The PDK used here is IHP SG13G2 with a modified .lib file: the timing, capacitance and power values were changed, while the .lef, .gds and wire RC files are unchanged. All results below are for the modified .lib, and differ from what the original PDK gives.

## config.mk

```make
export PLATFORM = ihp-sg13g2
export DESIGN_NAME = imem_loader
export DESIGN_NICKNAME = d
export VERILOG_FILES = /design/src/rtl/imem_loader.sv
export SDC_FILE = /design/constraint.sdc
export NUM_CORES = 1
export LEC_CHECK = 0
export ABC_AREA = 1
export BUFFER_PORTS_ARGS = -buffer_cell sg13g2_buf_2
export CORE_MARGIN = 24
export CORE_UTILIZATION = 56
export DETAILED_ROUTE_END_ITERATION = 12
export GPL_TIMING_DRIVEN = 0
export LIB_FILES = /design/modified/sg13g2_stdcell_typ_1p20V_25C.lib
export PLACE_DENSITY = 0.82
export SYNTH_ARGS = -nofsm -noshare
export SYNTH_HDL_FRONTEND = slang
export SYNTH_SLANG_ARGS = --single-unit
```

## constraint.sdc

```tcl
create_clock -name clk_i -period 1.45 [get_ports clk_i]
set_input_delay 0.145 -clock clk_i [delete_from_list [all_inputs] [get_ports clk_i]]
set_output_delay 0.145 -clock clk_i [all_outputs]
set_load 0.05 [all_outputs]
```

## src/rtl/imem_loader.sv

```systemverilog
// Byte-stream loader for the 256x32 instruction memory: packs bytes little-endian and writes whole words.
// Optional checksum word after the image is enabled with `define IMEM_LOADER_CHECKSUM_EN.
module imem_loader #(
    parameter int DEPTH  = 256,
    parameter int ADDR_W = $clog2(DEPTH)
) (
    input  logic              clk_i,
    input  logic              rst_i,
    input  logic              start_i,
    input  logic [ADDR_W:0]   len_i,
    input  logic              byte_valid_i,
    input  logic [7:0]        byte_data_i,
    output logic              byte_ready_o,
    output logic              we_o,
    output logic [31:0]       a_o,
    output logic [31:0]       wd_o,
    output logic              busy_o,
    output logic              done_o,
    output logic              err_o
);

    typedef enum logic [2:0] {
        S_IDLE,
        S_RECV,
        S_WRITE,
        S_FIN
`ifdef IMEM_LOADER_CHECKSUM_EN
        , S_CHECK
`endif
    } state_t;

    localparam logic [ADDR_W:0] DEPTH_W = (ADDR_W+1)'(DEPTH);
    localparam logic [ADDR_W:0] ONE_W   = (ADDR_W+1)'(1);

    state_t            state_q, state_d;
    logic [ADDR_W:0]   len_q, len_d;
    logic [ADDR_W-1:0] word_cnt_q, word_cnt_d;
    logic [1:0]        byte_cnt_q, byte_cnt_d;
    logic [31:0]       asm_q, asm_d, asm_nxt;
    logic              we_q, we_d;
    logic [ADDR_W-1:0] a_q, a_d;
    logic [31:0]       wd_q, wd_d;
    logic [ADDR_W:0]   len_clamped;
    logic              fire;
    logic              last_word;
`ifdef IMEM_LOADER_CHECKSUM_EN
    logic [31:0]       sum_q, sum_d;
    logic              err_q, err_d;
`endif

    assign len_clamped = (len_i > DEPTH_W) ? DEPTH_W : len_i;
    assign last_word   = (({1'b0, word_cnt_q} + ONE_W) == len_q);
    assign fire        = byte_valid_i & byte_ready_o;

    // Byte lane for the current byte inside the word being assembled
    always_comb begin
        asm_nxt = asm_q;
        case (byte_cnt_q)
            2'd0:    asm_nxt[7:0]   = byte_data_i;
            2'd1:    asm_nxt[15:8]  = byte_data_i;
            2'd2:    asm_nxt[23:16] = byte_data_i;
            default: asm_nxt[31:24] = byte_data_i;
        endcase
    end

    always_comb begin
        state_d    = state_q;
        len_d      = len_q;
        word_cnt_d = word_cnt_q;
        byte_cnt_d = byte_cnt_q;
        asm_d      = asm_q;
        we_d       = 1'b0;
        a_d        = a_q;
        wd_d       = wd_q;
`ifdef IMEM_LOADER_CHECKSUM_EN
        sum_d      = sum_q;
        err_d      = err_q;
`endif
        byte_ready_o = 1'b0;
        busy_o       = 1'b0;
        done_o       = 1'b0;

        case (state_q)
            S_IDLE, S_FIN: begin
                done_o = (state_q == S_FIN);
                if (start_i) begin
                    len_d      = len_clamped;
                    word_cnt_d = '0;
                    byte_cnt_d = '0;
                    asm_d      = '0;
`ifdef IMEM_LOADER_CHECKSUM_EN
                    sum_d      = '0;
                    err_d      = 1'b0;
`endif
                    state_d    = (len_clamped == '0) ? S_FIN : S_RECV;
                end
            end
            S_RECV: begin
                byte_ready_o = 1'b1;
                busy_o       = 1'b1;
                if (fire) begin
                    asm_d      = asm_nxt;
                    byte_cnt_d = byte_cnt_q + 2'd1;
                    if (byte_cnt_q == 2'd3) begin
                        we_d    = 1'b1;
                        a_d     = word_cnt_q;
                        wd_d    = asm_nxt;
`ifdef IMEM_LOADER_CHECKSUM_EN
                        sum_d   = sum_q + asm_nxt;
`endif
                        state_d = S_WRITE;
                    end
                end
            end
            S_WRITE: begin
                busy_o     = 1'b1;
                byte_cnt_d = '0;
                // The counter stays at the final address so a full-depth load never wraps
                if (last_word) begin
`ifdef IMEM_LOADER_CHECKSUM_EN
                    state_d = S_CHECK;
`else
                    state_d = S_FIN;
`endif
                end else begin
                    word_cnt_d = word_cnt_q + 1'b1;
                    state_d    = S_RECV;
                end
            end
`ifdef IMEM_LOADER_CHECKSUM_EN
            S_CHECK: begin
                byte_ready_o = 1'b1;
                busy_o       = 1'b1;
                if (fire) begin
                    asm_d      = asm_nxt;
                    byte_cnt_d = byte_cnt_q + 2'd1;
                    if (byte_cnt_q == 2'd3) begin
                        err_d   = (asm_nxt != sum_q);
                        state_d = S_FIN;
                    end
                end
            end
`endif
            default: state_d = S_IDLE;
        endcase
    end

    always_ff @(posedge clk_i or posedge rst_i) begin
        if (rst_i) begin
            state_q    <= S_IDLE;
            len_q      <= '0;
            word_cnt_q <= '0;
            byte_cnt_q <= '0;
            asm_q      <= '0;
            we_q       <= 1'b0;
            a_q        <= '0;
            wd_q       <= '0;
`ifdef IMEM_LOADER_CHECKSUM_EN
            sum_q      <= '0;
            err_q      <= 1'b0;
`endif
        end else begin
            state_q    <= state_d;
            len_q      <= len_d;
            word_cnt_q <= word_cnt_d;
            byte_cnt_q <= byte_cnt_d;
            asm_q      <= asm_d;
            we_q       <= we_d;
            a_q        <= a_d;
            wd_q       <= wd_d;
`ifdef IMEM_LOADER_CHECKSUM_EN
            sum_q      <= sum_d;
            err_q      <= err_d;
`endif
        end
    end

    assign we_o = we_q;
    assign a_o  = {{(32-ADDR_W){1'b0}}, a_q};
    assign wd_o = wd_q;
`ifdef IMEM_LOADER_CHECKSUM_EN
    assign err_o = err_q;
`else
    assign err_o = 1'b0;
`endif

endmodule
```

## ihp-sg13g2_excerpts/config.mk

```make
# From ihp-sg13g2/config.mk (excerpt)
# A value set with ?= is a default, which the design's own settings replace.
export DONT_USE_CELLS += \
sg13g2_lgcp_1 \
sg13g2_sighold \
sg13g2_slgcp_1 \
sg13g2_dfrbp_2
export IO_PLACER_V ?= Metal2
export IO_PLACER_H ?= Metal3
export MIN_ROUTING_LAYER    ?= Metal2
export MAX_ROUTING_LAYER    ?= Metal5
```

## ihp-sg13g2_excerpts/tech.lef

```lef
# From ihp-sg13g2/lef/sg13g2_tech.lef (excerpt)
LAYER Metal2
  TYPE ROUTING ;
  DIRECTION VERTICAL ;
  PITCH 0.48 ;
  WIDTH 0.20 ;
END Metal2
LAYER Metal3
  TYPE ROUTING ;
  DIRECTION HORIZONTAL ;
  PITCH 0.42 ;
  WIDTH 0.20 ;
END Metal3
LAYER Metal4
  TYPE ROUTING ;
  DIRECTION VERTICAL ;
  PITCH 0.48 ;
  WIDTH 0.20 ;
END Metal4
LAYER Metal5
  TYPE ROUTING ;
  DIRECTION HORIZONTAL ;
  PITCH 0.42 ;
  WIDTH 0.20 ;
END Metal5
# From ihp-sg13g2/lef/sg13g2_stdcell.lef (excerpt)
SITE CoreSite
  CLASS CORE ;
  SIZE 0.48 BY 3.78 ;
END CoreSite
```

## ihp-sg13g2_excerpts/setRC.tcl

```tcl
# From ihp-sg13g2/setRC.tcl (excerpt)
# Resistance in kohm and capacitance in pF, per um of wire. Final timing uses extracted values instead.
set_layer_rc -layer Metal2 -resistance 2.53519E-03 -capacitance 1.69121E-04
set_layer_rc -layer Metal3 -resistance 1.54329E-03 -capacitance 1.82832E-04
set_layer_rc -layer Metal4 -resistance 6.31424E-04 -capacitance 1.66454E-04
set_layer_rc -layer Metal5 -resistance 6.84051E-04 -capacitance 8.57431E-05
set_wire_rc -signal -resistance 2.07259E-03 -capacitance 1.73072E-04
set_wire_rc -clock -resistance 2.48603E-03 -capacitance 1.44812E-04
```

## ihp-sg13g2_excerpts/modified/cells.lib

```liberty
/* Modified .lib (not the original IHP SG13G2 values) */
/* An excerpt, not the whole library; the values are the modified ones that the flow read. It holds,
   for a selection of cell families, the type with the most instances after synthesis of run 1. It
   also covers part of the worst setup path after synthesis of run 1. Delay tables are given for
   some arcs of that path, cut to the rows and columns near its slews and loads. The other tables
   are samples, cut to their first index points. Everything else is left out. */
/* /design/modified/sg13g2_stdcell_typ_1p20V_25C.lib (modified) */
library (sg13g2_stdcell_typ_1p20V_25C) {
  delay_model : table_lookup;
  capacitive_load_unit (1,pf);
  leakage_power_unit : "1pW";
  time_unit : "1ns";
  voltage_unit : "1V";
  nom_voltage : 1.2;
  power_lut_template (POWER_7x7ds1) {
    variable_1 : input_transition_time;
    variable_2 : total_output_net_capacitance;
  }
  lu_table_template (TIMING_DELAY_7x7ds1) {
    variable_1 : input_net_transition;
    variable_2 : total_output_net_capacitance;
  }
  power_lut_template (passive_POWER_7x1ds1) {
    variable_1 : input_transition_time;
  }
  cell (sg13g2_a21oi_1) {
    area : 9.072;
    cell_leakage_power : 96.1607;
    pin (Y) {
      direction : "output";
      function : "!((A1*A2)+B1)";
      timing () {
        related_pin : "A1";
        timing_sense : negative_unate;
        timing_type : combinational;
        cell_rise (TIMING_DELAY_7x7ds1) {
          index_1 ("0.0186, 0.0966, 0.174");
          index_2 ("0.001, 0.0234, 0.039");
          values ( \
            "0.0342444, 0.130453, 0.196177", \
            "0.0530329, 0.154148, 0.220182", \
            "0.0633177, 0.17407, 0.240944" \
          );
        }
      }
    }
    pin (A1) {
      direction : "input";
      capacitance : 0.0036167;
      rise_capacitance : 0.0035831;
      fall_capacitance : 0.0036503;
    }
    pin (A2) {
      direction : "input";
      capacitance : 0.00365939;
      rise_capacitance : 0.00371498;
      fall_capacitance : 0.00360379;
    }
    pin (B1) {
      direction : "input";
      capacitance : 0.00345395;
      rise_capacitance : 0.00353856;
      fall_capacitance : 0.00336935;
    }
  }
  cell (sg13g2_buf_1) {
    area : 7.2576;
    cell_leakage_power : 77.2219;
    pin (X) {
      direction : "output";
      function : "A";
    }
    pin (A) {
      direction : "input";
      capacitance : 0.00224076;
      rise_capacitance : 0.0022698;
      fall_capacitance : 0.00221171;
    }
  }
  cell (sg13g2_buf_8) {
    area : 23.5872;
    pin (X) {
      direction : "output";
      function : "A";
      timing () {
        related_pin : "A";
        timing_sense : positive_unate;
        timing_type : combinational;
        cell_fall (TIMING_DELAY_7x7ds1) {
          index_1 ("0.0186, 0.0966, 0.174");
          index_2 ("0.001, 0.1872");
          values ( \
            "0.0409765, 0.0835796", \
            "0.0651287, 0.108518", \
            "0.0812091, 0.126005" \
          );
        }
      }
    }
    pin (A) {
      direction : "input";
      capacitance : 0.00848012;
      rise_capacitance : 0.00862176;
      fall_capacitance : 0.00833849;
    }
  }
  cell (sg13g2_dfrbpq_1) {
    area : 48.9888;
    cell_leakage_power : 224.627;
    pin (Q) {
      direction : "output";
      function : "IQ";
      timing () {
        related_pin : "CLK";
        timing_sense : non_unate;
        timing_type : rising_edge;
        cell_rise (TIMING_DELAY_7x7ds1) {
          index_1 ("0.0186, 0.0966");
          index_2 ("0.001, 0.0234");
          values ( \
            "0.0875347, 0.124071", \
            "0.108574, 0.145433" \
          );
        }
      }
    }
    pin (CLK) {
      direction : "input";
      capacitance : 0.00290816;
      rise_capacitance : 0.00311782;
      fall_capacitance : 0.00266357;
      internal_power () {
        rise_power (passive_POWER_7x1ds1) {
          index_1 ("0.0186, 0.0966, 0.174");
          values ( \
            "0.00607574, 0.00586328, 0.00587779" \
          );
        }
      }
    }
    pin (D) {
      direction : "input";
      capacitance : 0.0014906;
      rise_capacitance : 0.00148001;
      fall_capacitance : 0.00150121;
    }
    pin (RESET_B) {
      direction : "input";
      capacitance : 0.00534099;
      rise_capacitance : 0.00535142;
      fall_capacitance : 0.0053323;
    }
    ff (IQ,IQN) {
      clear : "RESET_B'";
      clocked_on : "CLK";
      next_state : "D";
    }
  }
  cell (sg13g2_inv_1) {
    area : 5.4432;
    cell_leakage_power : 33.3917;
    pin (Y) {
      direction : "output";
      function : "!(A)";
      timing () {
        related_pin : "A";
        timing_sense : negative_unate;
        timing_type : combinational;
        cell_rise (TIMING_DELAY_7x7ds1) {
          index_1 ("0.0186, 0.0966");
          index_2 ("0.001, 0.0234");
          values ( \
            "0.0127501, 0.0526361", \
            "0.0246967, 0.078975" \
          );
        }
      }
    }
    pin (A) {
      direction : "input";
      capacitance : 0.00298215;
      rise_capacitance : 0.00303597;
      fall_capacitance : 0.00292834;
    }
  }
  cell (sg13g2_mux2_1) {
    area : 18.144;
    cell_leakage_power : 229.095;
    pin (X) {
      direction : "output";
      function : "(!S*A0)+(S*A1)";
      timing () {
        related_pin : "A0";
        timing_sense : positive_unate;
        timing_type : combinational;
        cell_rise (TIMING_DELAY_7x7ds1) {
          index_1 ("0.0186, 0.0966, 0.174");
          index_2 ("0.001, 0.0234, 0.039");
          values ( \
            "0.0443246, 0.0839456, 0.10885", \
            "0.0642493, 0.104057, 0.129016", \
            "0.0778078, 0.118117, 0.143155" \
          );
        }
      }
    }
    pin (A0) {
      direction : "input";
      capacitance : 0.0035313;
      rise_capacitance : 0.00358522;
      fall_capacitance : 0.00347736;
    }
    pin (A1) {
      direction : "input";
      capacitance : 0.00366345;
      rise_capacitance : 0.00371716;
      fall_capacitance : 0.00360975;
    }
    pin (S) {
      direction : "input";
      capacitance : 0.00641389;
      rise_capacitance : 0.00647267;
      fall_capacitance : 0.00635512;
    }
  }
  cell (sg13g2_nand2_1) {
    area : 7.2576;
    cell_leakage_power : 58.4968;
    pin (Y) {
      direction : "output";
      function : "!(A*B)";
      timing () {
        related_pin : "B";
        timing_sense : negative_unate;
        timing_type : combinational;
        cell_fall (TIMING_DELAY_7x7ds1) {
          index_1 ("0.0186, 0.0966, 0.174");
          index_2 ("0.001, 0.0234");
          values ( \
            "0.0189329, 0.0692145", \
            "0.032235, 0.0891324", \
            "0.0399444, 0.106034" \
          );
        }
      }
      internal_power () {
        related_pin : "B";
        rise_power (POWER_7x7ds1) {
          index_1 ("0.0186, 0.0966, 0.174");
          index_2 ("0.001, 0.0234");
          values ( \
            "0.00189897, 0.0020426", \
            "0.00175046, 0.00191008", \
            "0.00186371, 0.00185004" \
          );
        }
      }
    }
    pin (A) {
      direction : "input";
      capacitance : 0.00251076;
      rise_capacitance : 0.00254705;
      fall_capacitance : 0.00247447;
    }
    pin (B) {
      direction : "input";
      capacitance : 0.00259096;
      rise_capacitance : 0.00269355;
      fall_capacitance : 0.00248837;
    }
  }
  cell (sg13g2_nor2_1) {
    area : 7.2576;
    cell_leakage_power : 42.291;
    pin (Y) {
      direction : "output";
      function : "!(A+B)";
      timing () {
        related_pin : "A";
        timing_sense : negative_unate;
        timing_type : combinational;
        cell_rise (TIMING_DELAY_7x7ds1) {
          index_1 ("0.0186, 0.0966");
          index_2 ("0.001, 0.0234, 0.039");
          values ( \
            "0.0348168, 0.143521, 0.218038", \
            "0.0544568, 0.169353, 0.24412" \
          );
        }
      }
    }
    pin (A) {
      direction : "input";
      capacitance : 0.00389207;
      rise_capacitance : 0.00385559;
      fall_capacitance : 0.00392855;
    }
    pin (B) {
      direction : "input";
      capacitance : 0.0037364;
      rise_capacitance : 0.00383075;
      fall_capacitance : 0.00364204;
    }
  }
  cell (sg13g2_o21ai_1) {
    area : 9.072;
    cell_leakage_power : 75.984;
    pin (Y) {
      direction : "output";
      function : "!((A1+A2)*B1)";
      timing () {
        related_pin : "A1";
        timing_sense : negative_unate;
        timing_type : combinational;
        cell_rise (TIMING_DELAY_7x7ds1) {
          index_1 ("0.0186, 0.0966");
          index_2 ("0.001, 0.0234, 0.039");
          values ( \
            "0.0421101, 0.140885, 0.20852", \
            "0.0600694, 0.1613, 0.229113" \
          );
        }
      }
      internal_power () {
        related_pin : "B1";
        rise_power (POWER_7x7ds1) {
          index_1 ("0.0186, 0.0966");
          index_2 ("0.001, 0.0234, 0.039");
          values ( \
            "0.00138091, 0.00179967, 0.00179346", \
            "0.00125586, 0.00160722, 0.00163899" \
          );
        }
      }
    }
    pin (A1) {
      direction : "input";
      capacitance : 0.00360756;
      rise_capacitance : 0.00370667;
      fall_capacitance : 0.00350844;
    }
    pin (A2) {
      direction : "input";
      capacitance : 0.00357444;
      rise_capacitance : 0.00377447;
      fall_capacitance : 0.00337442;
    }
    pin (B1) {
      direction : "input";
      capacitance : 0.0034343;
      rise_capacitance : 0.00353059;
      fall_capacitance : 0.00333801;
    }
  }
  cell (sg13g2_tielo) {
    area : 7.2576;
    cell_leakage_power : 26.0316;
    pin (L_LO) {
      direction : "output";
      function : "0";
    }
  }
  cell (sg13g2_xnor2_1) {
    area : 14.5152;
    cell_leakage_power : 159.709;
    pin (Y) {
      direction : "output";
      function : "!(A^B)";
      timing () {
        related_pin : "A";
        timing_sense : non_unate;
        timing_type : combinational;
        cell_rise (TIMING_DELAY_7x7ds1) {
          index_1 ("0.0186, 0.0966");
          index_2 ("0.001, 0.0234, 0.039");
          values ( \
            "0.0342695, 0.117441, 0.174099", \
            "0.0516208, 0.137707, 0.194594" \
          );
        }
      }
    }
    pin (A) {
      direction : "input";
      capacitance : 0.00624019;
      rise_capacitance : 0.00627703;
      fall_capacitance : 0.00620335;
    }
    pin (B) {
      direction : "input";
      capacitance : 0.00564802;
      rise_capacitance : 0.00567167;
      fall_capacitance : 0.00562438;
    }
  }
}
```

(results with the modified .lib)
# ---- After elaboration in Yosys (flattened, before gate mapping)
# Index checks and enable logic that the tools add are counted.
dict set report totals {
  reg_bits 95
  latch_bits 0
  ramBits 0
  mem_bits_ro 0
  inputBits 21
  output_inout_bits 69
  elab_cells 65
  mem_count 0
}
dict set report classes {
  addsub 3
  multipliers 0
  n_div 0
  order_cmp 1
  eq_ne 11
  n_shift 0
  muxes 26
  n_bitwise 1
  n_reduce_logical 15
}
# operator n
set ops {}
lappend ops {{$mux W32} 2}
lappend ops {{$pmux W32 S2} 1}
lappend ops {{$mux W8} 6}
lappend ops {{$pmux W8 S2} 1}
lappend ops {{$reduce_and A3 Y1} 5}
lappend ops {{$add A8 B1 Y9 const B} 1}
lappend ops {{$eq A9 B9 Y1} 1}
lappend ops {{$gt A9 B9 Y1 const B} 1}
lappend ops {{$logic_not A9 Y1} 1}
lappend ops {{$mux W3} 3}
lappend ops {{$mux W9} 1}
lappend ops {{$pmux W3 S3} 1}
lappend ops {{$add A8 B1 Y8 const B} 1}
lappend ops {{$mux W2} 4}
lappend ops {{$ne A2 B2 Y1 const B} 4}
lappend ops {{$eq A3 B2 Y1 const B} 2}
lappend ops {{$mux W1} 6}
lappend ops {{$pmux W2 S3} 1}
lappend ops {{$eq A2 B2 Y1 const B} 2}
lappend ops {{$reduce_bool A2 Y1} 2}
lappend ops {{$reduce_or A2 Y1} 2}
lappend ops {{$eq A3 B1 Y1 const B} 1}
lappend ops {{$logic_not A3 Y1} 1}
lappend ops {{$reduce_bool A3 Y1} 1}
lappend ops {{other kinds (6)} 6}

# ---- Logic depth before layout (Yosys ltp)
# Gate-level depths: netlist of run 1.
dict set report depth {
  depth_word 6
  depth_mapped 16
  mapped_depth_nobuf 15
}

# ---- Worst setup path after synthesis of run 1
# No wires, ideal clock.
dict set report synth_timing {
  kind {reg2reg}
  from {register word_cnt_q[3]}
  to {register word_cnt_q[3]}
  setup_ps 63
  arrival_ps 577
  required_ps 1387
  path_slack_ps 810
  stages_incl_launch_ff 15
  path_buffers 2
  period_less_slack_ps 640
  cell_sequence {dfrbpq_1 -> nand4_1 -> buf_4 -> inv_2 -> nand4_1 -> nand2_1 -> nand2b_1 -> nand2_1 -> nand2_1 -> inv_1 -> nand3_1 -> buf_8 -> nand2_2 -> nand2_1 -> nand2_2}
}
dict set report synth_via {
  elab_chain_len 4
  word_cells_on_any_way 7
  cone_classes {add/sub (2); eq/ne (2); mux (2); reduce/logical (1)}
}
# item line
set synth_rtl {}
lappend synth_rtl {{start: declaration} 37} ;# logic [ADDR_W-1:0] word_cnt_q, word_cnt_d;
lappend synth_rtl {{start signal: assignment} 165} ;# word_cnt_q <= word_cnt_d;
lappend synth_rtl {{$add A8 B1 Y9} 52} ;# assign last_word = (({1'b0, word_cnt_q} + ONE_W) == len_q);
lappend synth_rtl {{$eq A9 B9 Y1} 52}
lappend synth_rtl {{$ne A2 B2 Y1 (no line)} n/a}
lappend synth_rtl {{$reduce_and A3 Y1 (no line)} n/a}
# Several ways; a longest one is shown, not always the timed one. The select of a mux whose other input is x is not followed.
# A chain may end at the register's enable or synchronous reset.

# ---- Worst setup path in the final report of run 1
dict set report layout_timing {
  from {register state_q[0]}
  to {register asm_q[27]}
}
dict set report layout_via {
  elab_chain_len 5
  word_cells_on_any_way 11
  cone_classes {eq/ne (4); mux (2); bitwise (1); reduce/logical (4)}
}
# item line
set layout_rtl {}
lappend layout_rtl {{start: declaration} 35} ;# state_t state_q, state_d;
lappend layout_rtl {{start signal: assignment} 163} ;# state_q <= state_d;
lappend layout_rtl {{$eq A3 B1 Y1} 83} ;# case (state_q)
lappend layout_rtl {{$mux W1} 83}
lappend layout_rtl {{$and A1 B1 Y1} 53} ;# assign fire = byte_valid_i & byte_ready_o;
lappend layout_rtl {{$ne A2 B2 Y1 (no line)} n/a}
lappend layout_rtl {{$reduce_and A3 Y1 (no line)} n/a}
lappend layout_rtl {{end signal: assignment} 167} ;# asm_q <= asm_d;
lappend layout_rtl {{end: declaration} 39} ;# logic [31:0] asm_q, asm_d, asm_nxt;
# Several ways; a longest one is shown, not always the timed one.

# ---- The excerpt's cells in the synthesized netlist of run 1
# cell_type n area_um2
set synth_cells_by_type {}
lappend synth_cells_by_type {nand2_1 109 791.1}
lappend synth_cells_by_type {dfrbpq_1 93 4556.0}
lappend synth_cells_by_type {inv_1 91 495.3}
lappend synth_cells_by_type {o21ai_1 82 743.9}
lappend synth_cells_by_type {buf_1 35 254.0}
lappend synth_cells_by_type {mux2_1 31 562.5}
lappend synth_cells_by_type {a21oi_1 3 27.2}
lappend synth_cells_by_type {nor2_1 2 14.5}
lappend synth_cells_by_type {buf_8 1 23.6}
lappend synth_cells_by_type {xnor2_1 1 14.5}
lappend synth_cells_by_type {tielo 1 7.3}
lappend synth_cells_by_type {{types not in the excerpt (8)} 96 907.2}
lappend synth_cells_by_type {{all cells} 545 8397.0}

# ---- Slew, load and delay along the worst setup path after synthesis of run 1
# No wires, ideal clock.
dict set report synth_path_start {
  kind {reg2reg}
  launch_clock_arrival_ns 0.0000
}
# cell_type pins edge_in_out input_transition_ns load_pF arc_delay_ns t_out_ns
set synth_path_arcs {}
lappend synth_path_arcs {dfrbpq_1 CLK->Q rise->rise 0.0000 0.0139 0.1034 0.1034}
lappend synth_path_arcs {nand4_1 D->Y rise->fall 0.0372 0.0035 0.0589 0.1624}
lappend synth_path_arcs {buf_4 A->X fall->fall 0.0433 0.0157 0.0549 0.2173}
lappend synth_path_arcs {inv_2 A->Y fall->rise 0.0181 0.0025 0.0124 0.2297}
lappend synth_path_arcs {nand4_1 A->Y rise->fall 0.0080 0.0122 0.0770 0.3068}
lappend synth_path_arcs {nand2_1 A->Y fall->rise 0.0908 0.0027 0.0263 0.3331}
lappend synth_path_arcs {nand2b_1 B->Y rise->fall 0.0198 0.0025 0.0240 0.3571}
lappend synth_path_arcs {nand2_1 A->Y fall->rise 0.0165 0.0027 0.0146 0.3716}
lappend synth_path_arcs {nand2_1 B->Y rise->fall 0.0140 0.0029 0.0224 0.3941}
lappend synth_path_arcs {inv_1 A->Y fall->rise 0.0153 0.0025 0.0149 0.4090}
lappend synth_path_arcs {nand3_1 A->Y rise->fall 0.0112 0.0083 0.0463 0.4553}
lappend synth_path_arcs {buf_8 A->X fall->fall 0.0494 0.0271 0.0565 0.5119}
lappend synth_path_arcs {nand2_2 A->Y fall->rise 0.0174 0.0204 0.0259 0.5378}
lappend synth_path_arcs {nand2_1 A->Y rise->fall 0.0301 0.0048 0.0269 0.5647}
lappend synth_path_arcs {nand2_2 A->Y fall->rise 0.0224 0.0015 0.0119 0.5766}
dict set report synth_path_end {
  arrival_ns 0.5766
  required_ns 1.3869
  path_slack_ns 0.8103
}

(results with the modified .lib)
==> flow_summary.json, run 1 <==
{
  "power.internal_mw": 4.00,
  "cpMostUsedCell": "nand2_1",
  "cts_setup_buffers": 0,
  "status": "finished, violations left",
  "relSlewSlack_pct": 93.1,
  "numCtsBuffers": 17,
  "max_freq_ghz": 1.11,
  "postRouteAntennaNets": 0,
  "cp_max_fo": 8,
  "yosys-top-cells-area": "dfrbpq_1 (54%), nand2_1 (9.4%), o21ai_1 (8.9%), mux2_1 (6.7%), nand3_1 (5.9%)",
  "start_util_pct": 58.5,
  "worstReg2RegStart": "state_q[0]",
  "grt_max_degree": 17,
  "synthCells": 545,
  "gr-total-overflow": 0,
  "syn_to_final_growth_pct": 17.1,
  "highest_layer": "Metal5",
  "ys_types": 19,
  "final.setup.worst_slack_ns": 0.553,
  "synth_top_area_share_pct": 54.3,
  "start_kind": "flop",
  "ir_drop_v": 0.0124,
  "grt_pass1_wl_mm": 27.0,
  "synthMostInstantiatedCell": "nand2_1",
  "grt_usage_pct": 8.25,
  "fin_skew_ns": 0.00776,
  "die_area_sq_mm": 0.0291,
  "ctsRootBufferMaster": "buf_4",
  "setup_viol": 0,
  "drv_slew": 0,
  "fin_crit_sh_pct": 61.9,
  "clock-sinks": 93,
  "nNetsFinal": 711,
  "tap_cells": 0,
  "insertion_delay_ns": 0.21,
  "rows": 31,
  "min_period_ns": 0.897,
  "drv_fanout": 1,
  "ys_seq_area_share_pct": 54.3,
  "cp_slowest_cell": "nor2_1",
  "pwr-share-comb_pct": 39.2,
  "pwr_density_cell_mw_per_mm2": 694,
  "synth-seq-cells": 93,
  "cts_tree": "done",
  "dr.pass1.iters": 5,
  "io_pins": 90,
  "finalHoldViolCount": 0,
  "fin_area_sq_mm": 0.00984,
  "ctsHoldBuffers": 0,
  "dp.cells": 671,
  "core_area_sq_mm": 0.0143,
  "wl_per_cell_um": 25.0,
  "worstMarginPinSlew_ns": 0.172,
  "wl_metal2_mm": 8.27,
  "ys_warn_count": 1,
  "htreeDepth": 4,
  "seq_power_share_pct": 40.6,
  "synth_common_cells": "nand2_1 (109), dfrbpq_1 (93), inv_1 (91), o21ai_1 (82), nand3_1 (55)",
  "grt_pass1_vias": 4123,
  "metal3WireLength_mm": 8.22,
  "synth_area_sq_mm": 0.00840,
  "violations": "max-fanout violations",
  "die_x_um": 170,
  "avgSynthCellArea_sq_um": 15.4,
  "ys.flop_type": "dfrbpq_1",
  "antenna_cells": 0,
  "viasPerCell": 5.73,
  "dp_slack_ns": 0.585,
  "cts_resized": 0,
  "critPathLaunch": "state_q[0]",
  "clkPwrFrac_pct": 20.3,
  "synth_top_area_cell": "dfrbpq_1",
  "dr_total_vias": 3961,
  "cap_violations": 0,
  "drt_iter0_markers": 227,
  "finalNonFillerCells": 691,
  "max_stage_delay_ns": 0.13,
  "hp-class": "primary input to flop",
  "rsz0062_at_grt": "no",
  "drive_gt1_share_pct": 15.6,
  "clock_path_buffers": 2,
  "die_y_um": 170,
  "dp_hpwl_mm": 13.4,
  "p_switching_mw": 2.83,
  "min_from": "len_i[3]",
  "dpl_cell_area_sq_mm": 0.00943,
  "p_leak_nw": 169,
  "gp_congestion": 0.532,
  "worstSetupEndpointType": "flop",
  "routed_wl_mm": 17.3,
  "cp_data_required_time_ns": 1.59,
  "antenna_found_initial": 0,
  "swShare_pct": 41.5,
  "clk_pin_slew_ns": 0.02,
  "cp_cell_sequence": "inv_1, nand2_1, inv_2, buf_1, nor2_1, nand2_1, nand2_1, buf_2, buf_2, buf_1, nand3_1, o21ai_1",
  "crit_arrival_ns": 1.04,
  "port_buffers": 64,
  "n_fill_cell": 688,
  "drc": 0,
  "path_class": "flop to flop",
  "wl_metal4_um": 750
}
-- cells by family after synthesis --
group	count (synthesis)	share of synthesized area [%]
and+or+nand+nor	186	18.0
buffers and inverters	148	11.6
DFF	93	54.3
AOI/OAI and AO/OA	85	9.18
muxes	31	6.70
xor gates and xnor gates	1	0.173
other	1	0.0864
-- power groups by stage --
stage,Combinational (mW),Clock (mW),Sequential [mW]
6_report,2.67,1.38,2.77
5_1_grt,2.92,1.50,2.82
4_1_cts,2.65,1.40,2.77
3_5_place_dp,2.62,0,2.78
3_3_place_gp,2.42,0,2.75
2_1_floorplan,1.42,0,3.12
-- per-layer routing --
metal / GRT usage (%) / vias up
Metal2: 19.3 / 1780
Metal3: 13.8 / 130
Metal5: 0 / -
Metal1: - / 2047
Metal4: 0.515 / 4
-- cell type report --
type	count	area (sq um)	share of cell area [%]
plain buffers	50	432	4.39
clock buffers	17	392	3.98
clock inverters	3	16.3	0.166
inverters	98	546	5.55
multi-input cells	303	2860	29.0
flip-flops and latches	93	4560	46.3
tie cells	25	181	1.84
repair buffers	102	856	8.71
-- metrics by stage --
stage               power [mW]  setup TNS [ns]  utilization, %  hold WS, ns
CTS                       6.82               0            68.6       0.0391
global placement          5.17          -13.01            63.8        0.150
floorplan                 4.54               0               -        0.144
finish                    6.83               0            68.6       0.0472
detailed placement        5.40               0            65.7        0.152
global route              7.25               0            68.6       0.0414
-- flip-flops by register name, summed over array words and instances (netlist names) --
register    cells
state_q         2
we_o            1
wd_o           32
a_q             8
byte_cnt_q      2
len_q           9
word_cnt_q      8
asm_q          31
-- final timing paths --
path	to	slack, ns	cells after the start
worst min-delay path	len_q[3]	0.05	3
min in group asynchronous	len_q[0]	0.20	3
max in group asynchronous	wd_o[26]	0.84	6
worst max register to register	asm_q[27]	0.55	12
worst min register to register	a_q[3]	0.15	2
worst max-delay path	asm_q[27]	0.55	12
-- critical path, delay by kind of cell, from the launching register on --
kind	cells	cell delay (ns)
buffers and inverters	6	0.37
and+or+nand+nor	5	0.31
AOI/OAI and AO/OA	1	0.03
DFF	1	0.11
-- cells in the final DEF, fill, tap and decap left out --
cell | Yosys | layout
nand3_1 | 55 | 55
tielo | 1 | 25
dfrbpq_1 | 93 | 93
inv_1 | 91 | 94
nor2_1 | 2 | 2
mux2_1 | 31 | 31
nand3b_1 | 1 | 1
xnor2_1 | 1 | 1
nand4_1 | 5 | 5
buf_4 | 5 | 6
nand2_1 | 109 | 109
buf_2 | 9 | 73
nand2b_1 | 9 | 9
buf_8 | 1 | 17
a21oi_1 | 3 | 3
o21ai_1 | 82 | 82
nand2_2 | 5 | 5
inv_2 | 7 | 7
buf_1 | 35 | 73
(Power assumes the default switching activity.)
==> inputs of run 2 (changes only) <==
--- a/config.mk
+++ b/config.mk
@@ -8,11 +8,11 @@
 export ABC_AREA = 1
 export BUFFER_PORTS_ARGS = -buffer_cell sg13g2_buf_2
 export CORE_MARGIN = 24
-export CORE_UTILIZATION = 56
+export CORE_UTILIZATION = 51
 export DETAILED_ROUTE_END_ITERATION = 12
 export GPL_TIMING_DRIVEN = 0
 export LIB_FILES = /design/modified/sg13g2_stdcell_typ_1p20V_25C.lib
-export PLACE_DENSITY = 0.82
+export PLACE_DENSITY = 0.79
 export SYNTH_ARGS = -nofsm -noshare
 export SYNTH_HDL_FRONTEND = slang
 export SYNTH_SLANG_ARGS = --single-unit
==> constraint.sdc (replaced) <==
create_clock -name clk_i -period 0.8 [get_ports clk_i]
set_input_delay 0.08 -clock clk_i [delete_from_list [all_inputs] [get_ports clk_i]]
set_output_delay 0.08 -clock clk_i [all_outputs]
set_load 0.05 [all_outputs]
(results with the modified .lib)
==> run 2 against run 1 <==
The flow still finishes with violations (max-fanout violations). Wire length is 3.5% higher. Worst setup slack worse by 0.53 ns. Cell area is 4.3% higher. Clock-buffer cell count stayed put. Non-clock buffer count up 22. Combinational power increased by 89%. Critical endpoint is now word_cnt_q[4]. Via count rose by 3.8%. Sequential power increased by 81%.
==> flow_summary.json, run 2 (same netlist as run 1, synthesis figures left out) <==
{
  "status": "finished, violations left",
  "violations": "max-fanout violations",
  "gr-total-overflow": 0,
  "drv_slew": 0,
  "whs_ns": 0.0515,
  "cts_tree": "done",
  "insertion_delay_ns": 0.21,
  "fin_crit_sh_pct": 97.3,
  "syn_to_final_growth_pct": 22.2,
  "numCtsBuffers": 17,
  "holdPathEnd": "state_q[0]",
  "min_period_ns": 0.778,
  "nNetsFinal": 733,
  "rsz0062_at_grt": "yes",
  "max_freq_ghz": 1.28,
  "metal3WireLength_mm": 7.93,
  "wl_metal2_mm": 8.91,
  "wl_metal4_mm": 1.00,
  "crit_arrival_ns": 0.92,
  "hold_depth": 4,
  "path_class": "flop to flop",
  "die_x_um": 176,
  "drive_gt1_share_pct": 20.1,
  "die_y_um": 176,
  "drc": 0,
  "dr_total_vias": 4111,
  "finalNonFillerCells": 713,
  "worstSetupEndpointType": "flop",
  "clock_path_buffers": 2,
  "pwr_density_cell_mw_per_mm2": 1220,
  "r2r_setup_slack_ns": 0.02,
  "postRouteAntennaNets": 0,
  "worst-r2r-cell-count": 16,
  "cap_violations": 0,
  "tap_cells": 0,
  "viasPerCell": 5.77,
  "core_area_sq_mm": 0.0160,
  "gp_congestion": 0.531,
  "p_leak_nw": 211,
  "fin_skew_ns": 0.00668,
  "min_from": "start_i",
  "drv_fanout": 1,
  "dp.cells": 670,
  "wl_per_cell_um": 25.1,
  "layout_common_cells": "nand2_1 (100), inv_1 (92), dfrbpq_1 (88)",
  "finalHoldViolCount": 0,
  "worstMarginPinSlew_ns": 0.168,
  "hp-class": "primary input to flop",
  "ir_drop_v": 0.0200,
  "largest_register_ffs": 32,
  "ctsRootBufferMaster": "buf_4",
  "relSlewSlack_pct": 93.3,
  "cp_data_required_time_ns": 0.94,
  "setup_viol": 0,
  "port_buffers": 64,
  "grt_pass1_wl_mm": 27.4,
  "rows": 33,
  "clock-sinks": 93,
  "antenna_cells": 0,
  "total_power_mw": 12.5,
  "grt_usage_pct": 7.77,
  "worstReg2RegStart": "word_cnt_q[1]",
  "grt_max_degree": 17,
  "cp_max_fo": 8,
  "die_area_sq_mm": 0.0311,
  "io_pins": 90,
  "clk_pin_slew_ns": 0.02,
  "antenna_found_initial": 0,
  "setup_tns_ns": 0,
  "post-route-util_pct": 64.2,
  "dp_hpwl_mm": 13.7,
  "r2r_end": "word_cnt_q[4]",
  "start_util_pct": 52.5,
  "final_common_cell": "nand2_1",
  "drt_iter0_markers": 271,
  "start_kind": "flop",
  "grt_pass1_vias": 4127,
  "htreeDepth": 4,
  "routed_wl_mm": 17.9,
  "dr.pass1.iters": 4
}
## run 2: cell count changes in the layout (fill, tap and decap cells not counted), sizes merged
cell / previous run / this run
buf: 169 / 181
dlygate4sd3: 0 / 10
## run 2: layout make-up
cell class | count | area (sq um)
Buffer | 50 | 437
Clock buffer | 17 | 392
Clock inverter | 3 | 16.3
Fill cell | 801 | 5730
Inverter | 98 | 550
Multi-Input combinational cell | 303 | 2900
Sequential cell | 93 | 4570
Tie cell | 25 | 181
Timing Repair Buffer | 124 | 1220
## run 2: worst max-delay path by stage
| stage | start | end | slack [ns] | cells after the start |
|---|---|---|---|---|
| final | word_cnt_q[1] | word_cnt_q[4] | 0.02 | 16 |
| after CTS | state_q[0] | asm_q[17] | 0.003 | 12 |
| after detailed placement | byte_cnt_q[0] | wd_o[8] | -0.06 | 8 |
| after global placement | rst_i | wd_o[27] | -0.11 | 2 |
| after global routing | word_cnt_q[0] | word_cnt_q[2] | -0.06 | 15 |
| after floorplan | rst_i | a_q[0] | 0.12 | 1 |
## run 2: stage by stage
step	setup WS [ns]	area (sq um)
2_1_floorplan	0.123	8570
3_3_place_gp	-0.112	9150
3_5_place_dp	-0.0592	9420
4_1_cts	0.00330	10000
5_1_grt	-0.0590	10300
6_report	0.0217	10300
## run 2: layer usage
metal / share of wire, % / track usage [%] / vias up
Metal5: 0.18 / 0 / -
Metal4: 5.6 / 0.102 / 3
Metal3: 44 / 12.2 / 147
Metal2: 50 / 19.6 / 1876
Metal1: - / - / 2085
## run 2: power by group
| group | switching [mW] | internal, mW |
|---|---|---|
| Sequential | 0.485 | 4.53 |
| Clock | 1.15 | 1.34 |
| Combinational | 3.50 | 1.55 |
| Total | 5.13 | 7.41 |
## run 2: timing repair
action                                 in CTS  in global routing
pin swaps                                   1                  7
endpoints found under the hold margin       8                  1
setup endpoints to repair                  68                 62
setup buffers                               2                 11
hold buffers                                9                  1
gates resized for setup                    13                 31
## run 2: worst max-delay path: stages (launching register included)
cell	delay, ns
dfrbpq_2	0.11
nand3_1	0.07
inv_2	0.03
nand4_1	0.05
buf_4	0.06
buf_2	0.05
nand2_2	0.02
nand2_2	0.02
nand2_1	0.01
nand3_1	0.04
inv_1	0.02
nand3_1	0.05
buf_8	0.06
buf_16	0.04
nand2_2	0.04
nand2_1	0.03
nand2_2	0.01
==> inputs of run 3 (changes only) <==
--- a/config.mk
+++ b/config.mk
@@ -8,11 +8,11 @@
 export ABC_AREA = 1
 export BUFFER_PORTS_ARGS = -buffer_cell sg13g2_buf_2
 export CORE_MARGIN = 24
-export CORE_UTILIZATION = 51
+export CORE_UTILIZATION = 56
 export DETAILED_ROUTE_END_ITERATION = 12
 export GPL_TIMING_DRIVEN = 0
 export LIB_FILES = /design/modified/sg13g2_stdcell_typ_1p20V_25C.lib
-export PLACE_DENSITY = 0.79
+export PLACE_DENSITY = 0.82
 export SYNTH_ARGS = -nofsm -noshare
 export SYNTH_HDL_FRONTEND = slang
 export SYNTH_SLANG_ARGS = --single-unit
==> constraint.sdc (replaced) <==
create_clock -name clk_i -period 0.85 [get_ports clk_i]
set_input_delay 0.085 -clock clk_i [delete_from_list [all_inputs] [get_ports clk_i]]
set_output_delay 0.085 -clock clk_i [all_outputs]
set_load 0.05 [all_outputs]
(results with the modified .lib)
==> run 3 against run 2 <==
The flow still finishes with violations (max-fanout violations). Critical path depth fell by 7. Sequential cell count did not move. Largest power group is now sequential cells. Die area fell by 6.5%. Wire length fell by 5.7%. Cell area fell by 1.9%. Power fell by 7.2%. Via count fell by 2.8%.
==> flow_summary.json, run 3 (same netlist as run 1, synthesis figures left out) <==
{
  "drive_gt1_share_pct": 17.7,
  "metal3WireLength_mm": 8.13,
  "wl_metal2_mm": 8.15,
  "dpl_cell_area_sq_mm": 0.00944,
  "final.setup.worst_slack_ns": 0.0638,
  "dr_total_vias": 3994,
  "cp_data_required_time_ns": 0.99,
  "die_y_um": 170,
  "final_common_cell": "nand2_1",
  "grt_pass1_vias": 4188,
  "finalNonFillerCells": 705,
  "cts_tree": "done",
  "gr-usage-metal2_pct": 19.0,
  "setup_viol": 0,
  "pwr_density_cell_mw_per_mm2": 1160,
  "wl_per_cell_um": 23.9,
  "cp_max_fo": 8,
  "cap_violations": 0,
  "fin_crit_sh_pct": 92.5,
  "io_pins": 90,
  "gp_congestion": 0.514,
  "dr.pass1.iters": 4,
  "min_period_ns": 0.786,
  "core_area_sq_mm": 0.0143,
  "antenna_cells": 0,
  "grt_pass1_wl_mm": 26.9,
  "gr-total-overflow": 0,
  "syn_to_final_growth_pct": 19.9,
  "use_metal3_pct": 13.7,
  "clock-sinks": 93,
  "viasPerCell": 5.67,
  "clock_path_buffers": 2,
  "drc": 0,
  "fin_skew_ns": 0.00243,
  "worst-r2r-cell-count": 9,
  "worstSetupEndpointType": "flop",
  "dp_slack_ns": -0.0491,
  "post-route-util_pct": 70.2,
  "holdPathEnd": "len_q[0]",
  "ir_drop_v": 0.0188,
  "drv_fanout": 1,
  "antenna_found_initial": 0,
  "numCtsBuffers": 17,
  "status": "finished, violations left",
  "violations": "max-fanout violations",
  "clk_pin_slew_ns": 0.02,
  "start_kind": "flop",
  "n_fill_cell": 646,
  "p_leak_nw": 171,
  "hp-class": "primary input to flop",
  "rsz0062_at_grt": "no",
  "drv_slew": 0,
  "finalHoldViolCount": 0,
  "top_usage_layer": "Metal2",
  "drt_iter0_markers": 209,
  "total_power_mw": 11.6,
  "min_from": "len_i[0]",
  "insertion_delay_ns": 0.20,
  "worstMarginPinSlew_ns": 0.172,
  "die_area_sq_mm": 0.0291,
  "largest_register_ffs": 32,
  "dp_hpwl_mm": 13.4,
  "rows": 31,
  "nNetsFinal": 725,
  "crit_arrival_ns": 0.93,
  "relSlewSlack_pct": 93.2,
  "die_x_um": 170,
  "worstReg2RegStart": "state_q[1]",
  "ctsRootBufferMaster": "buf_4",
  "grt_max_degree": 17,
  "tap_cells": 0,
  "wl_metal4_um": 575,
  "postRouteAntennaNets": 0,
  "port_buffers": 64,
  "grt_usage_pct": 8.09,
  "htreeDepth": 4,
  "gr-usage-metal4_pct": 0.234,
  "max_freq_ghz": 1.27,
  "r2r_setup_slack_ns": 0.06,
  "layout_common_cells": "nand2_1 (108), inv_1 (93), dfrbpq_1 (89)",
  "dp.cells": 672,
  "r2r_end": "wd_o[13]",
  "path_class": "flop to flop",
  "fin_area_sq_mm": 0.0101,
  "routed_wl_mm": 16.9,
  "start_util_pct": 58.5,
  "hold_depth": 3
}
run 3: changes by cell type in the layout (fill, tap and decap cells not counted), moves of 2 or more:
cell and delta:
buf_2 -2, buf_1 +2, buf_4 -4, dlygate4sd3_1 -3, nand2_1 +8, nand2_2 -8
run 3: layer usage:
metal | vias up | part of all wire [%]
Metal1 | 2073 | -
Metal2 | 1823 | 48
Metal3 | 96 | 48
Metal4 | 2 | 3.4
Metal5 | - | 0.012
run 3: power breakdown:
group / internal (mW) / total [mW] / switching (mW)
combinational: 1.37 / 4.60 / 3.23
clock: 1.26 / 2.32 / 1.06
sequential: 4.26 / 4.72 / 0.462
run 3: cell type report:
type	instances	area [sq um]	share of cell area [%]
Tie cell	25	181	1.80
Buffer	50	437	4.34
Multi-Input combinational cell	303	2860	28.4
Timing Repair Buffer	116	1070	10.6
Clock inverter	3	16.3	0.162
Clock buffer	17	392	3.89
Sequential cell	93	4560	45.3
Inverter	98	548	5.44
run 3: how the worst max path moves through the flow:
| stage | slack [ns] | endpoint | cells after the start | startpoint |
|---|---|---|---|---|
| 5_1_grt | 0.006 | word_cnt_q[4] | 16 | word_cnt_q[3] |
| 4_1_cts | 0.002 | word_cnt_q[0] | 16 | word_cnt_q[3] |
| 3_3_place_gp | -0.06 | a_q[5] | 2 | rst_i |
| 2_1_floorplan | 0.17 | a_q[0] | 1 | rst_i |
| 3_5_place_dp | -0.05 | wd_o[23] | 9 | state_q[1] |
| 6_report | 0.06 | wd_o[13] | 9 | state_q[1] |
run 3: worst max-delay path, stage by stage (launching register included):
cell and delay (ns):
dfrbpq_1 0.11, inv_1 0.04, nand2_2 0.05, inv_2 0.05, nand2_2 0.05, nor2_1 0.07, buf_4 0.09, buf_4 0.07
buf_2 0.10, mux2_1 0.10
run 3: per-stage QoR:
stage	setup TNS [ns]	hold WS [ns]
2_1_floorplan	0	0.144
3_3_place_gp	-3.36	0.150
3_5_place_dp	-1.21	0.152
4_1_cts	0	0.00245
5_1_grt	0	0.000111
6_report	0	0.00284
run 3: repair_timing:
item / CTS / global route
pin swaps: 0 / 2
hold buffers: 7 / 0
setup buffers: 1 / 5
gates resized for setup: 6 / 13
endpoints found under the hold margin: 7 / 0
endpoints found under the setup margin: 55 / 47
